$ cat config.mk
export PLATFORM = ihp-sg13g2
export DESIGN_NAME = game_tick_gen
export DESIGN_NICKNAME = d
export VERILOG_FILES = /design/src/rtl/game_tick_gen.sv
export SDC_FILE = /design/constraint.sdc
export NUM_CORES = 1
export LEC_CHECK = 0
export ABC_AREA = 0
export ABC_CLOCK_PERIOD_IN_PS = 2100
export BUFFER_PORTS_ARGS = -buffer_cell sg13g2_buf_2
export CAP_MARGIN = 20
export CORE_MARGIN = 25
export CORE_UTILIZATION = 30
export DETAILED_ROUTE_END_ITERATION = 7
export GPL_TIMING_DRIVEN = 0
export PLACE_DENSITY = 0.55
export SLEW_MARGIN = 20
export SYNTH_ARGS = -nofsm -noshare
export SYNTH_HDL_FRONTEND = slang
export SYNTH_SLANG_ARGS = --single-unit
$ cat constraint.sdc
create_clock -name clk -period 2.1 [get_ports clk]
set_input_delay 0.63 -clock clk [delete_from_list [all_inputs] [get_ports clk]]
set_output_delay 0.63 -clock clk [all_outputs]
set_load 0.02 [all_outputs]
$ cat src/rtl/game_tick_gen.sv
// Multi-channel programmable tick generator.
// Each channel counts enabled cycles up to a programmable terminal count.
// At terminal count it emits a one-cycle tick and toggles a square wave.
// In one-shot mode the channel then stops until its divisor is rewritten.
module game_tick_gen #(
    parameter int unsigned CH          = 2,
    parameter int unsigned W           = 23,
    parameter int unsigned DEFAULT_DIV = 999999
) (
    input  logic          clk,
    input  logic          rst,
    input  logic [CH-1:0] en,
    input  logic [CH-1:0] mode,
    input  logic [CH-1:0] div_wr,
    input  logic [W-1:0]  div_in,
    output logic [CH-1:0] tick,
    output logic [CH-1:0] sq,
    output logic [CH-1:0] done
);

    localparam logic [W-1:0] RESET_DIV = W'(DEFAULT_DIV);
    localparam logic [W-1:0] CNT_ONE   = W'(1);

    logic [W-1:0] cnt [CH];
    logic [W-1:0] div [CH];

    // Per-channel terminal-count and count-advance qualifiers
    logic [CH-1:0] run_c;
    logic [CH-1:0] term_c;

    // Decode which channels advance this cycle and which reach terminal count
    always_comb begin
        run_c  = '0;
        term_c = '0;
        for (int i = 0; i < int'(CH); i++) begin
            run_c[i]  = en[i] & ~done[i];
            term_c[i] = run_c[i] & (cnt[i] == div[i]);
        end
    end

    // Channel state update: reset, then divisor write, then counting
    always_ff @(posedge clk) begin
        if (rst) begin
            for (int i = 0; i < int'(CH); i++) begin
                cnt[i] <= '0;
                div[i] <= RESET_DIV;
            end
            tick <= '0;
            sq   <= '0;
            done <= '0;
        end else begin
            for (int i = 0; i < int'(CH); i++) begin
                if (div_wr[i]) begin
                    // A new divisor restarts the channel and re-arms one-shot mode
                    div[i]  <= div_in;
                    cnt[i]  <= '0;
                    done[i] <= 1'b0;
                    tick[i] <= 1'b0;
                end else if (term_c[i]) begin
                    cnt[i]  <= '0;
                    tick[i] <= 1'b1;
                    sq[i]   <= ~sq[i];
                    done[i] <= mode[i];
                end else if (run_c[i]) begin
                    cnt[i]  <= cnt[i] + CNT_ONE;
                    tick[i] <= 1'b0;
                end else begin
                    tick[i] <= 1'b0;
                end
            end
        end
    end

endmodule

==> results of run 1 <==
[final cells by class]
class	count	area (um^2)	area share, %
Timing Repair Buffer	54	454	3.93
Sequential cell	98	4800	41.6
Buffer	40	434	3.76
Tie cell	98	711	6.17
Clock inverter	14	76.2	0.661
Clock buffer	17	749	6.50
Multi-Input combinational cell	400	4270	37.0
Inverter	7	38.1	0.330
[worst max-delay path, cell delays in order]
cell and delay (ns):
buf_2 0.06, nand2b_2 0.11, or4_1 0.26, nor4_2 0.27, a21o_1 0.18, buf_4 0.10
buf_4 0.09, buf_1 0.18, nor2_1 0.08
[state kept, by name, indices dropped and copies added (netlist names)]
register,flops
cnt,46
div,46
done,2
sq,2
tick,2
[logic make-up (layout without fill, tap and decap cells)]
family / after synthesis / count (layout) / share of synthesized area [%]
AOI/OAI and AO/OA: 58 / 58 / 6.00
xor gates and xnor gates: 71 / 71 / 10.8
buffers and inverters: 47 / 132 / 4.94
DFF: 98 / 98 / 50.3
muxes: 25 / 25 / 4.75
other: 1 / 98 / 0.0760
and+or+nand+nor: 246 / 246 / 23.2
[cells in the final DEF, fill, tap and decap left out]
| master | netlist | routed |
|---|---|---|
| nand2_1 | 72 | 72 |
| and4_1 | 2 | 2 |
| buf_8 | 3 | 4 |
| nor2b_1 | 4 | 4 |
| a21oi_1 | 31 | 31 |
| and4_2 | 1 | 1 |
| nand3_1 | 35 | 35 |
| buf_2 | 12 | 46 |
| dfrbpq_1 | 98 | 98 |
| nand2b_1 | 13 | 13 |
| buf_4 | 10 | 10 |
| nor2_1 | 33 | 33 |
| inv_1 | 7 | 21 |
| or2_1 | 29 | 29 |
| nor4_1 | 1 | 1 |
| mux2_1 | 25 | 25 |
| o21ai_1 | 14 | 14 |
| a21o_1 | 13 | 13 |
| xor2_1 | 19 | 19 |
| or4_1 | 6 | 6 |
| and2_1 | 6 | 6 |
| and3_1 | 2 | 2 |
| or3_1 | 8 | 8 |
| nand4_1 | 19 | 19 |
| buf_1 | 15 | 35 |
| buf_16 | 0 | 16 |
| nor3_1 | 9 | 9 |
| nor4_2 | 3 | 3 |
| xnor2_1 | 52 | 52 |
| nor2_2 | 2 | 2 |
| tiehi | 1 | 98 |
| nand2b_2 | 1 | 1 |
[final timing paths]
check	cells after the start	start	slack [ns]	end
worst max register to register	10	cnt[1][0]	0.45	cnt[1][6]
worst max-delay path	9	en[0]	0.33	cnt[0][13]
worst min register to register	2	done[1]	0.31	done[1]
worst min-delay path	2	done[1]	0.31	done[1]
[layer usage]
metal | track usage, % | vias to the layer above
Metal2 | 13.1 | 1737
Metal4 | 0 | 0
Metal5 | 0 | -
Metal1 | - | 2162
Metal3 | 7.35 | 34
[power groups by stage]
stage	Combinational, mW	Clock, mW	Sequential, mW
CTS	0.207	1.79	2.56
global route	0.232	1.85	2.57
finish	0.206	1.74	2.56
floorplan	0.141	0	2.58
global placement	0.195	0	2.59
detailed placement	0.205	0	2.59
[metrics by stage]
step	total power, mW	hold slack [ns]	cell area (um^2)
CTS	4.56	0.309	11500
detailed placement	2.79	0.297	10700
global placement	2.78	0.294	10600
finish	4.51	0.306	11500
floorplan	2.72	0.290	10300
global route	4.65	0.333	11500
==> impl_metrics.csv, run 1 <==
group,metric,value,unit
clock_network,path_clk_slew,0.03,ns
timing,fin_crit_sh,84.5,%
yosys,synth_seq_cells,98,
drt,drtIter0Drc,164,
drt,vias,3933,
pwr,combPwrFrac,4.6,%
floorplan,placementRows,46,
critical_path,critPathArrivalTime,1.95,ns
timing,max_freq,564,MHz
final_layout,n_fill_cell,1964,
drt,drt_pass1_iterations,4,
clock_network,cts_root_buffer,"buf_8",
clock_network,holdBufCountCts,0,
clock_network,clock-sinks,98,
drt,wire_per_inst,25.4,um
pwr,power.switching,0.716,mW
yosys,ys.warnings.count,1,
drt,viasPerCell,5.40,
yosys,synth_area_leaders,"dfrbpq_1 50%, xnor2_1 7.9%, nand2_1 5.5%, mux2_1 4.8%, nand3_1 3.3%",
timing,finClkSkew,0.00501,ns
timing,rsz0062_at_grt,"no",
yosys,yosysMostFrequentCell,"dfrbpq_1",
floorplan,dieArea,52200,um^2
timing,hold_viol,0,
pwr,peakVddDrop,5380,uV
pwr,power.share.clock,38.7,%
floorplan,initial_utilization,30.9,%
critical_path,path_class,"input port to flop",
grt,grt_antenna_before_repair,0,
drt,wirelength,18.5,mm
place,placed_cells,697,
flow_run,cap_viol_max_count,0,
clock_network,cts_tree,"built",
floorplan,fp.dieH,228,um
drt,ant_nets,0,
floorplan,die_w,228,um
yosys,ys_types,31,
yosys,ys_top_cells_by_count,"98 x dfrbpq_1, 72 x nand2_1, 52 x xnor2_1, 35 x nand3_1, 33 x nor2_1",
yosys,synth_top_area_share,50.3,%
drt,wl_metal2,11.0,mm
place,portBuffers,34,
timing,period_minus_slack,1.77,ns
drt,routed-wl-metal4,208,um
final_layout,final_cells,728,
pwr,p_int,3.80,mW
clock_network,cts_buffer_depth,2,
run_status,outcome,"complete, but fails checks",
run_status,violations,"fanout limit",
pwr,seq_power_share,56.8,%
critical_path,worstSetupEndpointType,"flop",
final_layout,diodes,0,
drt,dr_wl_metal3,7.36,mm
floorplan,io_pins,37,
pwr,leakage,1260,nW
critical_path,crit_required,2.28,ns
drt,drcViolationCount,0,
yosys,synth_area_per_cell,17.5,um^2
grt,grt_max_degree,17,
clock_network,cts-resized-gates,0,
clock_network,clock_latency,0.30,ns
timing,setup_tns,0,ns
pwr,swShare,15.9,%
final_layout,nets,747,
timing,worst_pin_slew,0.364,ns
yosys,synth.yosys.seq_area_share,50.3,%
pwr,powerDensity,391,nW/um^2
critical_path,cp_max_fo,8,
timing,finalSetupViolations,0,
yosys,syn-cell-area,9550,um^2
floorplan,nWellTaps,0,
grt,gr-total-overflow,0,
grt,grt_pass1_vias,4142,
place,gp_congestion,0.464,
timing,final.setup.worst_slack,0.326,ns
place,place.detailed.hpwl,15.0,mm
grt,grt_pass1_wl,28.6,mm
timing,drv_fanout,1,
place,preCtsSetupSlack,0.0173,ns
timing,slew_viol_final,0,
yosys,synth_ff_type,"dfrbpq_1",
clock_network,htreeDepth,4,
clock_network,cts_setup_buffers,0,
timing,slew_headroom,85.5,%
floorplan,fp.coreArea,30900,um^2
yosys,syn_inst,546,
final_layout,drive_gt1_share,11.4,%
grt,grtUsageTotal,4.95,%
drt,highest-signal-layer,"Metal4",
critical_path,critPathLaunchType,"input port",
final_layout,final_util,37.3,%
hold_path,hp-class,"flop to flop",
yosys,synth_top_area_cell,"dfrbpq_1",
final_layout,area_growth,20.8,%
clock_network,cts_made_buffers,17,
(Power assumes the default switching activity.)
==> run 2: changes to the inputs <==
ABC_AREA = 1   (was 0)
ABC_CLOCK_PERIOD_IN_PS = 1600   (was 2100)
PLACE_DENSITY = 0.57   (was 0.55)
clock period = 1.6 ns   (was 2.1 ns; I/O delays follow)
==> impl_metrics.csv, run 2 <==
group,metric,value,unit
critical_path,cpMaxStageDelayCell,"dfrbpq_2",
grt,grt_max_degree,17,
yosys,ys_top_cells_by_count,"98 x dfrbpq_1, 96 x inv_1, 85 x nand2_1, 66 x nor2_1, 65 x o21ai_1",
timing,fin_crit_sh,105,%
grt,grt_pass1_wl,30.9,mm
timing,hold_viol,0,
pwr,p_int,5.10,mW
floorplan,fp.dieH,225,um
clock_network,cts_buffer_depth,2,
critical_path,cp_common_cell,"nor2_2",
place,dpl_cell_area,10400,um^2
timing,rsz0062_at_grt,"yes",
yosys,synth_area_per_cell,14.9,um^2
final_layout,n_fill_cell,1912,
timing,finClkSkew,0.00481,ns
place,portBuffers,36,
drt,drcViolationCount,0,
drt,vias,4704,
critical_path,worstSetupEndpointType,"flop",
clock_network,cts_tree,"built",
final_layout,final_util,40.3,%
yosys,synth_area_leaders,"dfrbpq_1 52%, nand2_1 6.7%, o21ai_1 6.4%, inv_1 5.7%, nor2_1 5.2%",
place,place.detailed.hpwl,15.8,mm
pwr,power.share.clock,37.1,%
yosys,synth_ff_type,"dfrbpq_1",
timing,finalSetupViolations,7,
floorplan,die_w,225,um
flow_run,cap_viol_max_count,0,
hold_path,min_from,"sq[0]",
yosys,ys_types,29,
final_layout,diodes,0,
drt,ant_nets,0,
clock_network,clock-sinks,98,
pwr,finalPower,6.14,mW
critical_path,critPathArrivalTime,1.86,ns
drt,drt_pass1_iterations,4,
final_layout,nets,886,
drt,wire_per_inst,23.4,um
floorplan,initial_utilization,30.9,%
critical_path,cp_max_fo,2,
pwr,leakage,1150,nW
floorplan,io_pins,37,
grt,grtUsageTotal,5.45,%
critical_path,critPathTopFamily,"simple AND/OR/NAND/NOR gates",
clock_network,cts_root_buffer,"buf_8",
critical_path,r2r_slack,-0.08,ns
clock_network,clock_latency,0.30,ns
hold_path,worstHoldEndpoint,"sq[0]",
drt,viasPerCell,5.43,
timing,drv_fanout,1,
final_layout,drive_gt1_share,15.0,%
yosys,syn_inst,616,
place,preCtsSetupSlack,-0.541,ns
run_status,outcome,"complete, but fails checks",
floorplan,dieArea,50500,um^2
clock_network,cts_made_buffers,17,
timing,max_freq,596,MHz
yosys,yosysMostFrequentCell,"dfrbpq_1",
pwr,powerDensity,514,nW/um^2
critical_path,path_class,"flop to flop",
hold_path,min_path_cells,1,
timing,worst_pin_slew,0.267,ns
final_layout,reg_top3,"cnt (46), div (46)",
yosys,ys.warnings.count,1,
floorplan,nWellTaps,0,
critical_path,cpPeakStageDelay,0.18,ns
floorplan,placementRows,45,
yosys,synth.yosys.seq_area_share,52.4,%
timing,slew_headroom,89.4,%
yosys,synth_top_area_cell,"dfrbpq_1",
timing,setup_tns,-0.311,ns
yosys,syn-cell-area,9170,um^2
critical_path,r2r_cells,18,
place,gp_congestion,0.463,
timing,slew_viol_final,0,
drt,drtIter0Drc,293,
floorplan,fp.coreArea,29600,um^2
pwr,swShare,17.0,%
critical_path,critPathBufInv,5,
yosys,synth_top_area_share,52.4,%
yosys,synth_seq_cells,98,
pwr,peakVddDrop,11300,uV
hold_path,hp-class,"flop to flop",
grt,gr-total-overflow,0,
grt,grt_pass1_vias,4553,
critical_path,critPathLaunchType,"flop",
final_layout,final_cell_mix,"98 x inv_1, 98 x tiehi, 91 x dfrbpq_1",
run_status,violations,"fanout limit, setup timing",
timing,final.setup.worst_slack,-0.0765,ns
final_layout,area_growth,30.4,%
drt,wirelength,20.3,mm
pwr,seq_power_share,56.3,%
pwr,combPwrFrac,6.6,%
critical_path,path_cells,"nand3_1, buf_2, nor2b_2, nand4_1, nand3b_1, nor2_2, inv_2, nor2_2, nand2_2, nor2_2, inv_2, nor2_2, nand2_2, inv_2, nand4_1, buf_2, nor2_2, nor2_1",
grt,grt_antenna_before_repair,0,
critical_path,reg2reg_from,"cnt[0][2]",
clock_network,htreeDepth,4,
pwr,power.switching,1.05,mW
final_layout,fin_area,12000,um^2
clock_network,path_clk_slew,0.03,ns
critical_path,r2r-end,"cnt[0][22]",
timing,period_minus_slack,1.68,ns
critical_path,crit_required,1.79,ns
run 2: changes by cell type after synthesis, moves of 11 or more:
| cell | previous run | this run |
|---|---|---|
| a21o_1 | 13 | 0 |
| a21oi_1 | 31 | 10 |
| a22oi_1 | 0 | 13 |
| buf_2 | 12 | 1 |
| inv_1 | 7 | 96 |
| mux2_1 | 25 | 11 |
| nand2_1 | 72 | 85 |
| nand3_1 | 35 | 48 |
| nor2_1 | 33 | 66 |
| nor3_1 | 9 | 25 |
| o21ai_1 | 14 | 65 |
| or2_1 | 29 | 0 |
| xnor2_1 | 52 | 10 |
| xor2_1 | 19 | 5 |
run 2: layout make-up:
cell class                      instances  area [um^2]  area share [%]
Buffer                                 18          172            1.44
Clock buffer                           17          749            6.27
Clock inverter                         14         76.2           0.637
Inverter                               97          559            4.67
Multi-Input combinational cell        402         3840            32.1
Sequential cell                        98         4810            40.3
Tie cell                               98          711            5.95
Timing Repair Buffer                  123         1030            8.63
run 2: cells by family after synthesis:
logic type | count (synthesis) | share of synthesized area (%)
flip-flops | 98 | 52.4
multiplexers | 11 | 2.18
XOR/XNOR | 15 | 2.37
buffers and inverters | 115 | 7.30
AO/OA/AOI/OAI | 89 | 9.12
other | 1 | 0.0792
AND/OR/NAND/NOR | 287 | 26.6
run 2: how the worst max path moves through the flow:
stage | start | to | cells past startpoint
CTS | cnt[1][0] | cnt[1][22] | 13
global route | cnt[0][0] | cnt[0][22] | 18
finish | cnt[0][2] | cnt[0][22] | 18
detailed placement | rst | cnt[0][22] | 18
floorplan | cnt[1][1] | cnt[1][19] | 12
global placement | rst | cnt[0][22] | 17
run 2: through the flow:
step / hold slack [ns] / instances
5_1_grt: 0.302 / 867
2_1_floorplan: 0.278 / 713
6_report: 0.306 / 867
3_5_place_dp: 0.298 / 766
3_3_place_gp: 0.273 / 749
4_1_cts: 0.302 / 877
run 2: per-layer routing:
metal / wire (um) / GRT usage [%] / vias up
Metal5: 0 / 0 / -
Metal4: 796 / 0.0429 / 0
Metal3: 7340 / 7.33 / 116
Metal2: 12200 / 15.3 / 2082
Metal1: - / - / 2506
run 2: power groups by stage:
stage | Sequential [mW] | Clock (mW) | Combinational [mW]
floorplan | 3.47 | 0 | 0.238
global placement | 3.49 | 0 | 0.335
detailed placement | 3.49 | 0 | 0.351
CTS | 3.46 | 2.33 | 0.374
global route | 3.47 | 2.42 | 0.457
finish | 3.46 | 2.28 | 0.406
run 2: repair_timing:
item	CTS	global route
pin swaps	18	28
setup endpoints to repair	40	44
resized for setup	30	36
hold buffers	0	0
setup buffers	83	20
run 2: worst register-to-register path, stage delays in order (launching register included):
cell	delay, ns
dfrbpq_2	0.18
nand3_1	0.10
buf_2	0.10
nor2b_2	0.05
nand4_1	0.11
nand3b_1	0.15
nor2_2	0.08
inv_2	0.04
nor2_2	0.06
nand2_2	0.06
nor2_2	0.07
inv_2	0.04
nor2_2	0.09
nand2_2	0.07
inv_2	0.04
nand4_1	0.12
buf_2	0.12
nor2_2	0.04
nor2_1	0.03
==> run 3: changes to the inputs <==
ABC_CLOCK_PERIOD_IN_PS = 1500   (was 1600)
CORE_UTILIZATION = 54   (was 30)
PLACE_DENSITY = 0.87   (was 0.57)
clock period = 1.5 ns   (was 1.6 ns; I/O delays follow)
==> impl_metrics.csv, run 3 (synthesis gave the netlist of run 2 again) <==
group,metric,value,unit
run_status,outcome,"complete, but fails checks",
run_status,violations,"fanout limit, setup timing",
grt,grt_use_metal2,24.0,%
critical_path,critPathArrivalTime,2.02,ns
timing,final.setup.worst_slack,-0.295,ns
grt,metal3_usage,9.38,%
critical_path,critPathLaunchType,"flop",
timing,fin_crit_sh,120,%
final_layout,reg_top3,"cnt (46), div (46)",
grt,gr-total-overflow,0,
critical_path,r2r-end,"cnt[1][21]",
grt,metal4_usage,1.04,%
grt,grt_pass1_wl,30.6,mm
floorplan,nWellTaps,0,
flow_run,cap_viol_max_count,0,
drt,ant_nets,0,
timing,hold_viol,0,
drt,viasPerCell,5.82,
drt,wirelength,20.3,mm
drt,wire_per_inst,23.8,um
clock_network,clock_latency,0.35,ns
clock_network,cts_root_buffer,"buf_4",
floorplan,dieArea,32500,um^2
floorplan,fp.dieH,180,um
timing,max_freq,557,MHz
pwr,leakage,382,nW
clock_network,htreeDepth,4,
timing,worst_pin_slew,0.252,ns
critical_path,cpPeakStageDelay,0.20,ns
place,preCtsSetupSlack,-0.625,ns
critical_path,worstSetupEndpointType,"flop",
drt,drtIter0Drc,373,
timing,setup_tns,-3.15,ns
grt,grtUsageTotal,8.15,%
grt,grt_max_degree,17,
critical_path,crit_required,1.72,ns
clock_network,cts_tree,"built",
critical_path,cpMaxStageDelayCell,"dfrbpq_2",
timing,finalSetupViolations,22,
final_layout,multi_input_area,3920,um^2
final_layout,final_cells,854,
critical_path,path_cells,"nand2_2, nor3_2, nand4_1, nor3_2, nand4_1, nor3_2, nand4_1, buf_4, buf_8, nor2_2, nand2_2, a21oi_2, o21ai_1",
final_layout,n_fill_cell,736,
hold_path,worstHoldEndpoint,"sq[1]",
timing,rsz0062_at_grt,"yes",
hold_path,min_path_cells,2,
clock_network,cts_made_buffers,17,
grt,grt_pass1_vias,4604,
clock_network,holdBufCountCts,0,
pwr,powerDensity,482,nW/um^2
critical_path,reg2reg_from,"cnt[1][0]",
final_layout,layout.area.seq,4820,um^2
timing,slew_headroom,90.0,%
place,portBuffers,36,
drt,drt_pass1_iterations,4,
timing,drv_fanout,1,
pwr,peakVddDrop,6280,uV
final_layout,final_cell_mix,"98 x tiehi, 96 x inv_1, 88 x dfrbpq_1",
floorplan,fp.coreArea,16700,um^2
final_layout,nets,873,
critical_path,r2r_slack,-0.30,ns
clock_network,cts_buffer_depth,2,
place,gp_congestion,0.433,
final_layout,drive_gt1_share,17.6,%
timing,slew_viol_final,0,
clock_network,clock-sinks,98,
hold_path,hp-class,"input port to flop",
drt,vias,4969,
floorplan,die_w,180,um
place,place.detailed.hpwl,15.1,mm
grt,busiest_layer,"Metal2",
critical_path,cp_max_fo,3,
critical_path,r2r_cells,13,
clock_network,path_clk_slew,0.04,ns
final_layout,final_util,70.7,%
floorplan,io_pins,37,
grt,grt_antenna_before_repair,0,
drt,drcViolationCount,0,
final_layout,diodes,0,
floorplan,initial_utilization,55.0,%
hold_path,min_from,"rst",
timing,finClkSkew,0.00875,ns
place,placed_cells,766,
timing,period_minus_slack,1.80,ns
critical_path,path_class,"flop to flop",
final_layout,area_growth,28.4,%
final_layout,mostFrequentLayoutCell,"tiehi",
floorplan,placementRows,34,
==> run 3: cell types whose count changed in the layout (fill, tap and decap cells not counted), sizes merged <==
cell,previous run,this run
buf,158,145
==> run 3: area by class of cell <==
type	instances	area share [%]
Clock inverter	14	0.647
Tie cell	98	6.04
Timing Repair Buffer	111	9.35
Multi-Input combinational cell	402	33.3
Inverter	97	4.78
Buffer	17	1.60
Sequential cell	98	40.9
Clock buffer	17	3.33
==> run 3: metal layers <==
metal / wire (um) / share of wire [%]
Metal5: 5 / 0.025
Metal4: 2160 / 11
Metal3: 6450 / 32
Metal2: 11700 / 58
==> run 3: worst max-delay path by stage <==
stage / startpoint / to / slack (ns) / cells past startpoint
after floorplan: cnt[1][1] / cnt[1][19] / -0.21 / 12
after global placement: cnt[1][0] / cnt[1][22] / -0.43 / 12
after detailed placement: cnt[1][0] / cnt[1][21] / -0.62 / 10
after CTS: cnt[1][0] / cnt[1][21] / -0.30 / 11
after global routing: cnt[0][0] / cnt[0][8] / -0.43 / 18
final: cnt[1][0] / cnt[1][21] / -0.30 / 13
==> run 3: timing repair <==
action / in CTS / in global routing
setup endpoints to repair: 40 / 48
setup buffers: 62 / 78
pin swaps: 22 / 31
gates resized for setup: 36 / 57
==> run 3: where the power goes <==
| part | switching (mW) | internal, mW |
|---|---|---|
| registers | 0.0525 | 3.64 |
| logic | 0.282 | 0.187 |
| clock network | 0.678 | 0.835 |
==> run 3: stage by stage <==
stage                     instance area [um^2]  total power [mW]  hold WS, ns
final                                    11800              5.67        0.259
after CTS                                11400              5.60        0.253
after global routing                     11800              5.85        0.233
after floorplan                           9910              3.96        0.278
after detailed placement                 10400              4.09        0.295
after global placement                   10200              4.06        0.271
==> run 3: critical path, delay by kind of cell (launching register included) <==
family | cells | cell delay, ns
DFF | 1 | 0.20
buffers and inverters | 2 | 0.21
and+or+nand+nor | 9 | 1.06
AOI/OAI and AO/OA | 2 | 0.17
